<file path="src/rtl/sobel_frame_ctrl.sv">
// Frame-boundary controller for the Sobel pipeline: shadowed configuration committed at vsync,
// per-frame line/edge statistics, and optional frame-to-frame auto-threshold steering.
module sobel_frame_ctrl #(
  parameter int unsigned IMG_HEIGHT  = 480,
  parameter int unsigned DEFAULT_THR = 100,
  parameter int unsigned THR_MIN     = 40,
  parameter int unsigned THR_MAX     = 200,
  parameter int unsigned THR_STEP    = 4,
  parameter int unsigned TARGET_LO   = 3000,
  parameter int unsigned TARGET_HI   = 12000,
  parameter int unsigned CNT_W       = 20
) (
  input  logic             clk,
  input  logic             rst,
  input  logic             vsync,
  input  logic             href,
  input  logic             binary_valid,
  input  logic             binary_pixel,
  input  logic             cfg_we,
  input  logic             cfg_sobel_enable,
  input  logic [7:0]       cfg_threshold,
  input  logic [1:0]       cfg_mode,
  input  logic             cfg_auto_en,
  output logic             sobel_enable,
  output logic [7:0]       edge_threshold,
  output logic [1:0]       threshold_mode,
  output logic             cfg_pending,
  output logic             frame_done,
  output logic [CNT_W-1:0] edge_count,
  output logic [9:0]       line_count,
  output logic             frame_err
);

  localparam logic [7:0]       DefaultThr = 8'(DEFAULT_THR);
  localparam logic [8:0]       ThrMin9    = 9'(THR_MIN);
  localparam logic [8:0]       ThrMax9    = 9'(THR_MAX);
  localparam logic [8:0]       ThrStep9   = 9'(THR_STEP);
  localparam logic [CNT_W-1:0] TargetLo   = CNT_W'(TARGET_LO);
  localparam logic [CNT_W-1:0] TargetHi   = CNT_W'(TARGET_HI);
  localparam logic [CNT_W-1:0] EdgeOne    = CNT_W'(1);
  localparam logic [9:0]       ImgHeight  = 10'(IMG_HEIGHT);
  localparam logic [9:0]       LineMax    = 10'h3ff;

  typedef enum logic [1:0] {StIdle, StActive, StEval, StCommit} state_e;

  state_e state_q, state_d;

  logic vsync_q, href_q;
  logic vsync_rise_q, vsync_rise_d;
  logic href_rise_q, href_rise_d;

  logic       sh_en_q, sh_en_d;
  logic [7:0] sh_thr_q, sh_thr_d;
  logic [1:0] sh_mode_q, sh_mode_d;
  logic       sh_auto_q, sh_auto_d;

  logic             sobel_enable_q, sobel_enable_d;
  logic [7:0]       thr_q, thr_d;
  logic [1:0]       mode_q, mode_d;
  logic             cfg_pending_q, cfg_pending_d;
  logic             frame_done_q, frame_done_d;
  logic [CNT_W-1:0] edge_count_q, edge_count_d;
  logic [9:0]       line_count_q, line_count_d;
  logic             frame_err_q, frame_err_d;

  logic [CNT_W-1:0] run_edges_q, run_edges_d;
  logic [9:0]       run_lines_q, run_lines_d;

  // 9-bit views of the threshold so step arithmetic never wraps before clamping.
  logic [8:0] thr_ext, thr_inc;
  assign thr_ext = {1'b0, thr_q};
  assign thr_inc = thr_ext + ThrStep9;

  always_comb begin
    state_d        = state_q;
    vsync_rise_d   = vsync & ~vsync_q;
    href_rise_d    = href & ~href_q;
    sh_en_d        = sh_en_q;
    sh_thr_d       = sh_thr_q;
    sh_mode_d      = sh_mode_q;
    sh_auto_d      = sh_auto_q;
    sobel_enable_d = sobel_enable_q;
    thr_d          = thr_q;
    mode_d         = mode_q;
    cfg_pending_d  = cfg_pending_q;
    frame_done_d   = 1'b0;
    edge_count_d   = edge_count_q;
    line_count_d   = line_count_q;
    frame_err_d    = frame_err_q;
    run_edges_d    = run_edges_q;
    run_lines_d    = run_lines_q;

    if (cfg_we) begin
      sh_en_d   = cfg_sobel_enable;
      sh_thr_d  = cfg_threshold;
      sh_mode_d = cfg_mode;
      sh_auto_d = cfg_auto_en;
    end

    unique case (state_q)
      StIdle: begin
        if (vsync_rise_q) state_d = StCommit;
      end
      StActive: begin
        if (href_rise_q && (run_lines_q != LineMax)) run_lines_d = run_lines_q + 10'd1;
        if (binary_valid && binary_pixel && (run_edges_q != '1)) begin
          run_edges_d = run_edges_q + EdgeOne;
        end
        if (vsync_rise_q) state_d = StEval;
      end
      StEval: begin
        edge_count_d = run_edges_q;
        line_count_d = run_lines_q;
        frame_err_d  = (run_lines_q != ImgHeight);
        frame_done_d = 1'b1;
        if (sh_auto_q) begin
          if (run_edges_q > TargetHi) begin
            thr_d = (thr_inc > ThrMax9) ? ThrMax9[7:0] : thr_inc[7:0];
          end else if (run_edges_q < TargetLo) begin
            thr_d = (thr_ext < (ThrMin9 + ThrStep9)) ? ThrMin9[7:0] : 8'(thr_ext - ThrStep9);
          end
        end
        state_d = StCommit;
      end
      StCommit: begin
        sobel_enable_d = sh_en_q;
        mode_d         = sh_mode_q;
        // In auto mode the active threshold carries over, so enabling auto starts from it.
        if (!sh_auto_q) thr_d = sh_thr_q;
        run_edges_d    = '0;
        run_lines_d    = '0;
        cfg_pending_d  = 1'b0;
        state_d        = StActive;
      end
      default: state_d = StIdle;
    endcase

    // A write landing in the commit cycle stays pending for the next frame.
    if (cfg_we) cfg_pending_d = 1'b1;
  end

  always_ff @(posedge clk or posedge rst) begin
    if (rst) begin
      state_q        <= StIdle;
      vsync_q        <= 1'b0;
      href_q         <= 1'b0;
      vsync_rise_q   <= 1'b0;
      href_rise_q    <= 1'b0;
      sh_en_q        <= 1'b0;
      sh_thr_q       <= DefaultThr;
      sh_mode_q      <= 2'd0;
      sh_auto_q      <= 1'b0;
      sobel_enable_q <= 1'b0;
      thr_q          <= DefaultThr;
      mode_q         <= 2'd0;
      cfg_pending_q  <= 1'b0;
      frame_done_q   <= 1'b0;
      edge_count_q   <= '0;
      line_count_q   <= '0;
      frame_err_q    <= 1'b0;
      run_edges_q    <= '0;
      run_lines_q    <= '0;
    end else begin
      state_q        <= state_d;
      vsync_q        <= vsync;
      href_q         <= href;
      vsync_rise_q   <= vsync_rise_d;
      href_rise_q    <= href_rise_d;
      sh_en_q        <= sh_en_d;
      sh_thr_q       <= sh_thr_d;
      sh_mode_q      <= sh_mode_d;
      sh_auto_q      <= sh_auto_d;
      sobel_enable_q <= sobel_enable_d;
      thr_q          <= thr_d;
      mode_q         <= mode_d;
      cfg_pending_q  <= cfg_pending_d;
      frame_done_q   <= frame_done_d;
      edge_count_q   <= edge_count_d;
      line_count_q   <= line_count_d;
      frame_err_q    <= frame_err_d;
      run_edges_q    <= run_edges_d;
      run_lines_q    <= run_lines_d;
    end
  end

  assign sobel_enable   = sobel_enable_q;
  assign edge_threshold = thr_q;
  assign threshold_mode = mode_q;
  assign cfg_pending    = cfg_pending_q;
  assign frame_done     = frame_done_q;
  assign edge_count     = edge_count_q;
  assign line_count     = line_count_q;
  assign frame_err      = frame_err_q;

endmodule

</file>
<file path="config.mk">
export PLATFORM = ihp-sg13g2
export DESIGN_NAME = sobel_frame_ctrl
export DESIGN_NICKNAME = d
export VERILOG_FILES = /design/src/rtl/sobel_frame_ctrl.sv
export SDC_FILE = /design/constraint.sdc
export NUM_CORES = 1
export LEC_CHECK = 0
export ABC_CLOCK_PERIOD_IN_PS = 2800
export BUFFER_PORTS_ARGS = -buffer_cell sg13g2_buf_1
export CORE_MARGIN = 20
export CORE_UTILIZATION = 50
export DETAILED_ROUTE_END_ITERATION = 7
export PLACE_DENSITY = 0.74
export SLEW_MARGIN = 15
export SYNTH_ARGS = -nofsm -noshare
export SYNTH_HDL_FRONTEND = slang
export SYNTH_SLANG_ARGS = --single-unit
</file>
<file path="constraint.sdc">
create_clock -name clk -period 2.8 [get_ports clk]
set_clock_uncertainty 0.1 [all_clocks]
set_input_delay 0.42 -clock clk [delete_from_list [all_inputs] [get_ports clk]]
set_output_delay 0.42 -clock clk [all_outputs]
set_load 0.005 [all_outputs]
</file>
==> qor.yml, run 1 <==
dpl.cell_count: 488
grt.overflow.total: 0
initial_core_util: 0.516
critPathMaxStageDelay_ns: 0.26
crit_required_ns: 2.92
critPathLaunchType: "flop"
hpwl_um: 10600
die_y_um: 168
crit_chain: "or4_1, nor4_2, o21ai_1, a221oi_1, buf_1, buf_1, inv_1, mux2_1"
holdBufCountCts: 0
status: "complete, but fails checks"
vias_per_cell: 6.34
cts_setup_buffers: 0
final_cells: 509
yosysUniqueCellTypes: 34
die_w_um: 168
clkLatencyLatePin_ns: 0.34
clock-sinks: 92
p_sw_frac: 0.224
synth_warnings: 1
crit_family: "buffers and inverters"
tritoncts: "built"
wl_um: 13500
switchingPower_uw: 805
area.growth.synth_to_final_pct: 7.52
rows: 33
synthTopCellsByArea: "dfrbpq_1, mux2_1, o21ai_1, nor2_1, nand2_1"
grt_pass1_vias: 3352
antenna_found_initial: 0
postSynthAreaPerCell_sq_um: 19.2
drv_slew: 0
syn_nets: 449
yosysTopAreaCellShare: 0.546
cts_max_path_buffers: 2
io_buffers: 62
n_antenna_cell: 0
tightest_slew_ns: 0.316
cts_made_buffers: 17
rsz0062_at_grt: "false"
setup_ws_ns: 0.979
wl_metal4_um: 308
fill_cells: 870
violations: "fanout limit"
vias: 3228
final_nets: 526
power_leakage_uw: 0.484
finalSetupViolCount: 0
wl_metal3_um: 5950
nWellTaps: 0
gp_congestion: 0.520
p_per_area_nw_per_um2: 404
finalCriticalPeriod_ns: 1.82
seq_power_share: 0.601
ys_ff_latch: 92
critPathSlowestCell: "or4_1"
clkPwrFrac: 0.209
internal-power_uw: 2780
maxSlewHeadroom: 0.874
clk_pin_slew_ns: 0.04
critPathKind: "flop to flop"
hold_violations: 0
ir_drop_uv: 5160
cts_repair_resize_count: 0
grt_pass1_wl_um: 21400
dr.first_iter.drc_count: 167
grt_max_degree: 17
drv_fanout: 1
cp_max_fo: 8
cts_max_level: 4
post-place-ws_ns: 1.02
final.period_utilization: 0.650
setup-tns-final_ns: 0
fin_util: 0.555
core_sq_um: 16000
path_buf_inv: 3
wl_metal2_um: 7230
routed.top_layer: "Metal4"
grt_util_all_layers: 0.0663
syn-cell-area_sq_um: 8250
crit_top_cell: "buf_1"
endpoint_kind: "flop"
drc: 0
first_pass_iters: 4
ios: 63
synth-seq-area-share: 0.546
drive_above_1_share: 0.0491
max_cap_violations: 0
die_area_sq_um: 28400
synth_top_area_cell: "dfrbpq_1"
syn_inst: 430
min_path_type: "input port to flop"
cts-root-buf: "buf_4"
wl_per_cell_um: 26.5
p_comb_frac: 0.190
fmax_mhz: 549
cp.arrival_ns: 1.94
ant_nets: 0
-- synthesized netlist by cell type --
| master | number |
|---|---|
| mux2_1 | 39 |
| and4_2 | 1 |
| inv_1 | 16 |
| nand2b_1 | 12 |
| nor3_2 | 2 |
| nor4_1 | 4 |
| nor2b_1 | 8 |
| a21o_1 | 7 |
| buf_8 | 8 |
| dfrbpq_1 | 92 |
| nand2_1 | 32 |
| or2_1 | 3 |
| nand3_1 | 13 |
| nor3_1 | 6 |
| xor2_1 | 16 |
| buf_1 | 15 |
| and3_1 | 7 |
| o21ai_1 | 34 |
| a21oi_1 | 16 |
| buf_4 | 5 |
| mux2_2 | 1 |
| or4_1 | 3 |
| a221oi_1 | 7 |
| xnor2_1 | 7 |
| nand4_1 | 10 |
| buf_16 | 1 |
| nor2_1 | 33 |
| and4_1 | 5 |
| and2_1 | 12 |
| nand3b_1 | 2 |
| buf_2 | 6 |
| a22oi_1 | 4 |
| nor2_2 | 2 |
| nor4_2 | 1 |
-- layer usage --
metal,vias to the layer above,GRT usage
Metal1,1706,-
Metal2,1454,0.169
Metal3,68,0.104
Metal4,0,0.000322
Metal5,-,0
-- cell type report --
type / instances / area [sq um] / area share
multi-input combinational: 287 / 3190 / 0.359
clock buffer: 17 / 392 / 0.0442
sequential: 92 / 4510 / 0.508
inverter: 16 / 87.1 / 0.00982
clock inverter: 4 / 21.8 / 0.00245
timing repair buffer: 93 / 677 / 0.0763
-- registers in the layout (all words and copies together) (netlist names), 2 cells and up --
register,flops
sh_mode_q,2
edge_count,20
line_count,10
edge_threshold,8
sh_thr_q,8
run_lines_q,10
run_edges_q,20
state_q,2
threshold_mode,2
-- cells by family (layout without fill, tap and decap cells) --
kind of cell,count (synthesis),in the layout,share of synthesized area
AO/OA/AOI/OAI,68,68,0.0833
XOR/XNOR,23,23,0.0405
buffers and inverters,51,130,0.0675
flip-flops,92,92,0.546
multiplexers,40,40,0.0882
AND/OR/NAND/NOR,156,156,0.174
-- power by group through the flow --
stage	combinational [uW]	sequential, uW	clock, uW
finish	681	2150	750
global placement	658	2170	0
CTS	687	2150	765
global route	752	2170	819
floorplan	564	2130	0
detailed placement	682	2170	0
-- stage by stage --
step	cell area (sq um)	total power [uW]	hold slack [ns]
2_1_floorplan	8250	2690	0.114
3_3_place_gp	8460	2830	0.119
3_5_place_dp	8460	2850	0.118
4_1_cts	8870	3610	0.0620
5_1_grt	8870	3740	0.0272
6_report	8870	3590	0.0723
-- worst paths after layout --
check,from,to,slack (ns),depth (start not counted)
worst max-delay path,run_edges_q[16]$_DFFE_PP0P_,edge_threshold[4]$_DFFE_PP0P_,0.98,8
worst min-delay path,href,href_q$_DFF_PP0_,0.07,1
worst max register to register,run_edges_q[16]$_DFFE_PP0P_,edge_threshold[4]$_DFFE_PP0P_,0.98,8
worst min register to register,vsync_q$_DFF_PP0_,vsync_rise_q$_DFF_PP0_,0.13,1
max in group asynchronous,rst,run_edges_q[11]$_DFFE_PP0P_,1.60,5
min in group asynchronous,rst,edge_threshold[4]$_DFFE_PP0P_,0.30,2
-- layout by cell type (no fill, tap or decap) --
cell type and count:
nand3b_1 2, nor2b_1 8, mux2_1 39, a21oi_1 16, nor3_1 6, nor2_2 2
nor3_2 2, xor2_1 16, o21ai_1 34, nor4_1 4, xnor2_1 7, and4_2 1
dfrbpq_1 92, nor4_2 1, buf_2 1, a221oi_1 7, a21o_1 7, nand2b_1 12
inv_1 20, a22oi_1 4, buf_8 16, mux2_2 1, and4_1 5, or4_1 3
nand2_1 32, or2_1 3, buf_1 92, and2_1 12, and3_1 7, nor2_1 33
nand4_1 10, buf_4 1, nand3_1 13
No activity file was read; power rests on OpenSTA's default activity.
==> inputs of run 2 (changes only) <==
- ABC_CLOCK_PERIOD_IN_PS: 2800 -> 1900
- clock period: 2.8 -> 1.9 ns (I/O delays scaled with it)
==> qor.yml, run 2 (synthesis gave the netlist of run 1 again) <==
status: "complete, but fails checks"
violations: "fanout limit"
clk_pin_slew_ns: 0.04  # about the same
layout.cells.most_common: "buf_1"
cp_max_fo: 8  # unchanged
clkLatencyLatePin_ns: 0.34  # about the same
finalCriticalPeriod_ns: 1.71  # -0.115 ns
timing.rr.start: "run_edges_q[16]$_DFFE_PP0P_"
min_path_type: "input port to flop"
routed.top_layer: "Metal4"
grt.overflow.total: 0  # unchanged
cts_made_buffers: 17  # unchanged
critPathLaunchType: "flop"
cts_max_path_buffers: 2  # unchanged
crit_family: "compound AO/OA/AOI/OAI gates"
hold_violations: 0  # unchanged
grt_max_degree: 17  # unchanged
max_cap_violations: 0  # unchanged
wl_metal2_um: 7240  # about the same
wl_metal3_um: 6060  # +1.8%
cts-root-buf: "buf_4"
maxSlewHeadroom: 0.872  # -0.00213
vias: 3223  # -0.15%
final.period_utilization: 0.898  # +0.248
p_per_area_nw_per_um2: 589  # +46%
die_y_um: 168  # unchanged
cts_max_level: 4  # unchanged
critPathKind: "flop to flop"
ant_nets: 0  # unchanged
crit_required_ns: 2.02  # -0.90 ns
critPathMaxStageDelay_ns: 0.24  # -0.02 ns
setup-tns-final_ns: 0  # unchanged
cts_setup_buffers: 0  # unchanged
grt_pass1_wl_um: 21700  # +1.6%
hold_depth: 2  # +1
gp_congestion: 0.522  # +0.38%
crit_chain: "or4_1, nor4_2, o21ai_1, a221oi_1, buf_1, buf_1, a221oi_1, a21o_1"
initial_core_util: 0.516  # unchanged
die_w_um: 168  # unchanged
reg2reg_slack_ns: 0.19  # -0.79 ns
die_area_sq_um: 28400  # unchanged
io_buffers: 62  # unchanged
fill_cells: 875  # +0.57%
first_pass_iters: 4  # unchanged
critPathSlowestCell: "dfrbpq_1"
drive_above_1_share: 0.0481  # -0.00104
fmax_mhz: 586  # +6.7%
tightest_slew_ns: 0.321  # +0.00534 ns
wl_um: 13600  # +0.67%
dr.first_iter.drc_count: 169  # +1.2%
reg2reg_to: "edge_threshold[2]$_DFFE_PP1P_"
tritoncts: "built"
finalSetupViolCount: 0  # unchanged
wl_per_cell_um: 26.1  # -1.5%
hpwl_um: 10300  # -2.8%
ios: 63  # unchanged
ir_drop_uv: 4980  # -3.5%
final_cell_mix: "buf_1, dfrbpq_1, mux2_1"
rr_worst_depth: 8  # unchanged
grt_pass1_vias: 3413  # +1.8%
cp.arrival_ns: 1.83  # -0.11 ns
drc: 0  # unchanged
grt_util_all_layers: 0.0672  # +0.000909
holdCritStartpoint: "cfg_threshold[1]"
endpoint_kind: "flop"
n_antenna_cell: 0  # unchanged
drv_fanout: 1  # unchanged
nWellTaps: 0  # unchanged
antenna_found_initial: 0  # unchanged
drv_slew: 0  # unchanged
wl_metal4_um: 286  # -7.1%
final_nets: 537  # +2.1%
rsz0062_at_grt: "false"
clock-sinks: 92  # unchanged
rows: 33  # unchanged
area.growth.synth_to_final_pct: 9.15
hold_end: "sh_thr_q[1]$_DFFE_PP0P_"
power_leakage_uw: 0.479  # -1.1%
vias_per_cell: 6.20  # -2.3%
path_buf_inv: 2  # -1
core_sq_um: 16000  # unchanged
fin_util: 0.563  # +0.00840
## run 2: cell count changes in the layout (fill, tap and decap cells not counted), sizes merged
cell         before  now
buf             110  115
dlygate4sd3       0    6
## run 2: stage by stage
stage / worst slack (ns) / hold slack, ns / total power [uW] / std cells / instance area [sq um]
after floorplan: 0.429 / 0.114 / 3960 / 430 / 8250
after global placement: 0.287 / 0.119 / 4170 / 493 / 8490
after detailed placement: 0.228 / 0.118 / 4210 / 493 / 8490
after CTS: 0.214 / 0.0186 / 5340 / 520 / 9000
after global routing: 0.0926 / 0.00446 / 5530 / 520 / 9000
final: 0.194 / 0.0328 / 5310 / 520 / 9000
## run 2: per-layer routing
layer / GRT usage / vias up
Metal5: 0 / -
Metal4: 0.000645 / 0
Metal1: - / 1725
Metal3: 0.104 / 55
Metal2: 0.172 / 1443
## run 2: cell type report
class | count | area [sq um] | area share
repair buffers | 104 | 809 | 0.0899
flip-flops and latches | 92 | 4510 | 0.501
multi-input cells | 287 | 3190 | 0.354
inverters | 16 | 88.9 | 0.00987
clock inverters | 4 | 21.8 | 0.00242
clock buffers | 17 | 392 | 0.0435
## run 2: worst max-delay path by stage
stage,from,end,cells after the start
floorplan,run_edges_q[16]$_DFFE_PP0P_,edge_threshold[3]$_DFFE_PP0P_,9
global placement,run_edges_q[16]$_DFFE_PP0P_,edge_threshold[4]$_DFFE_PP0P_,8
detailed placement,run_edges_q[16]$_DFFE_PP0P_,edge_threshold[4]$_DFFE_PP0P_,8
CTS,run_edges_q[16]$_DFFE_PP0P_,edge_threshold[4]$_DFFE_PP0P_,8
global route,run_edges_q[7]$_DFFE_PP0P_,edge_threshold[5]$_DFFE_PP1P_,8
finish,run_edges_q[16]$_DFFE_PP0P_,edge_threshold[2]$_DFFE_PP1P_,8
## run 2: timing repair
item	CTS	global route
endpoints found under the hold margin	8	0
gates resized for setup	0	0
setup endpoints to repair	0	0
hold buffers	6	0
## run 2: where the power goes
part	total (uW)	switching, uW	internal [uW]
combinational	1010	545	466
sequential	3180	176	3000
clock	1120	476	641
total	5310	1200	4110
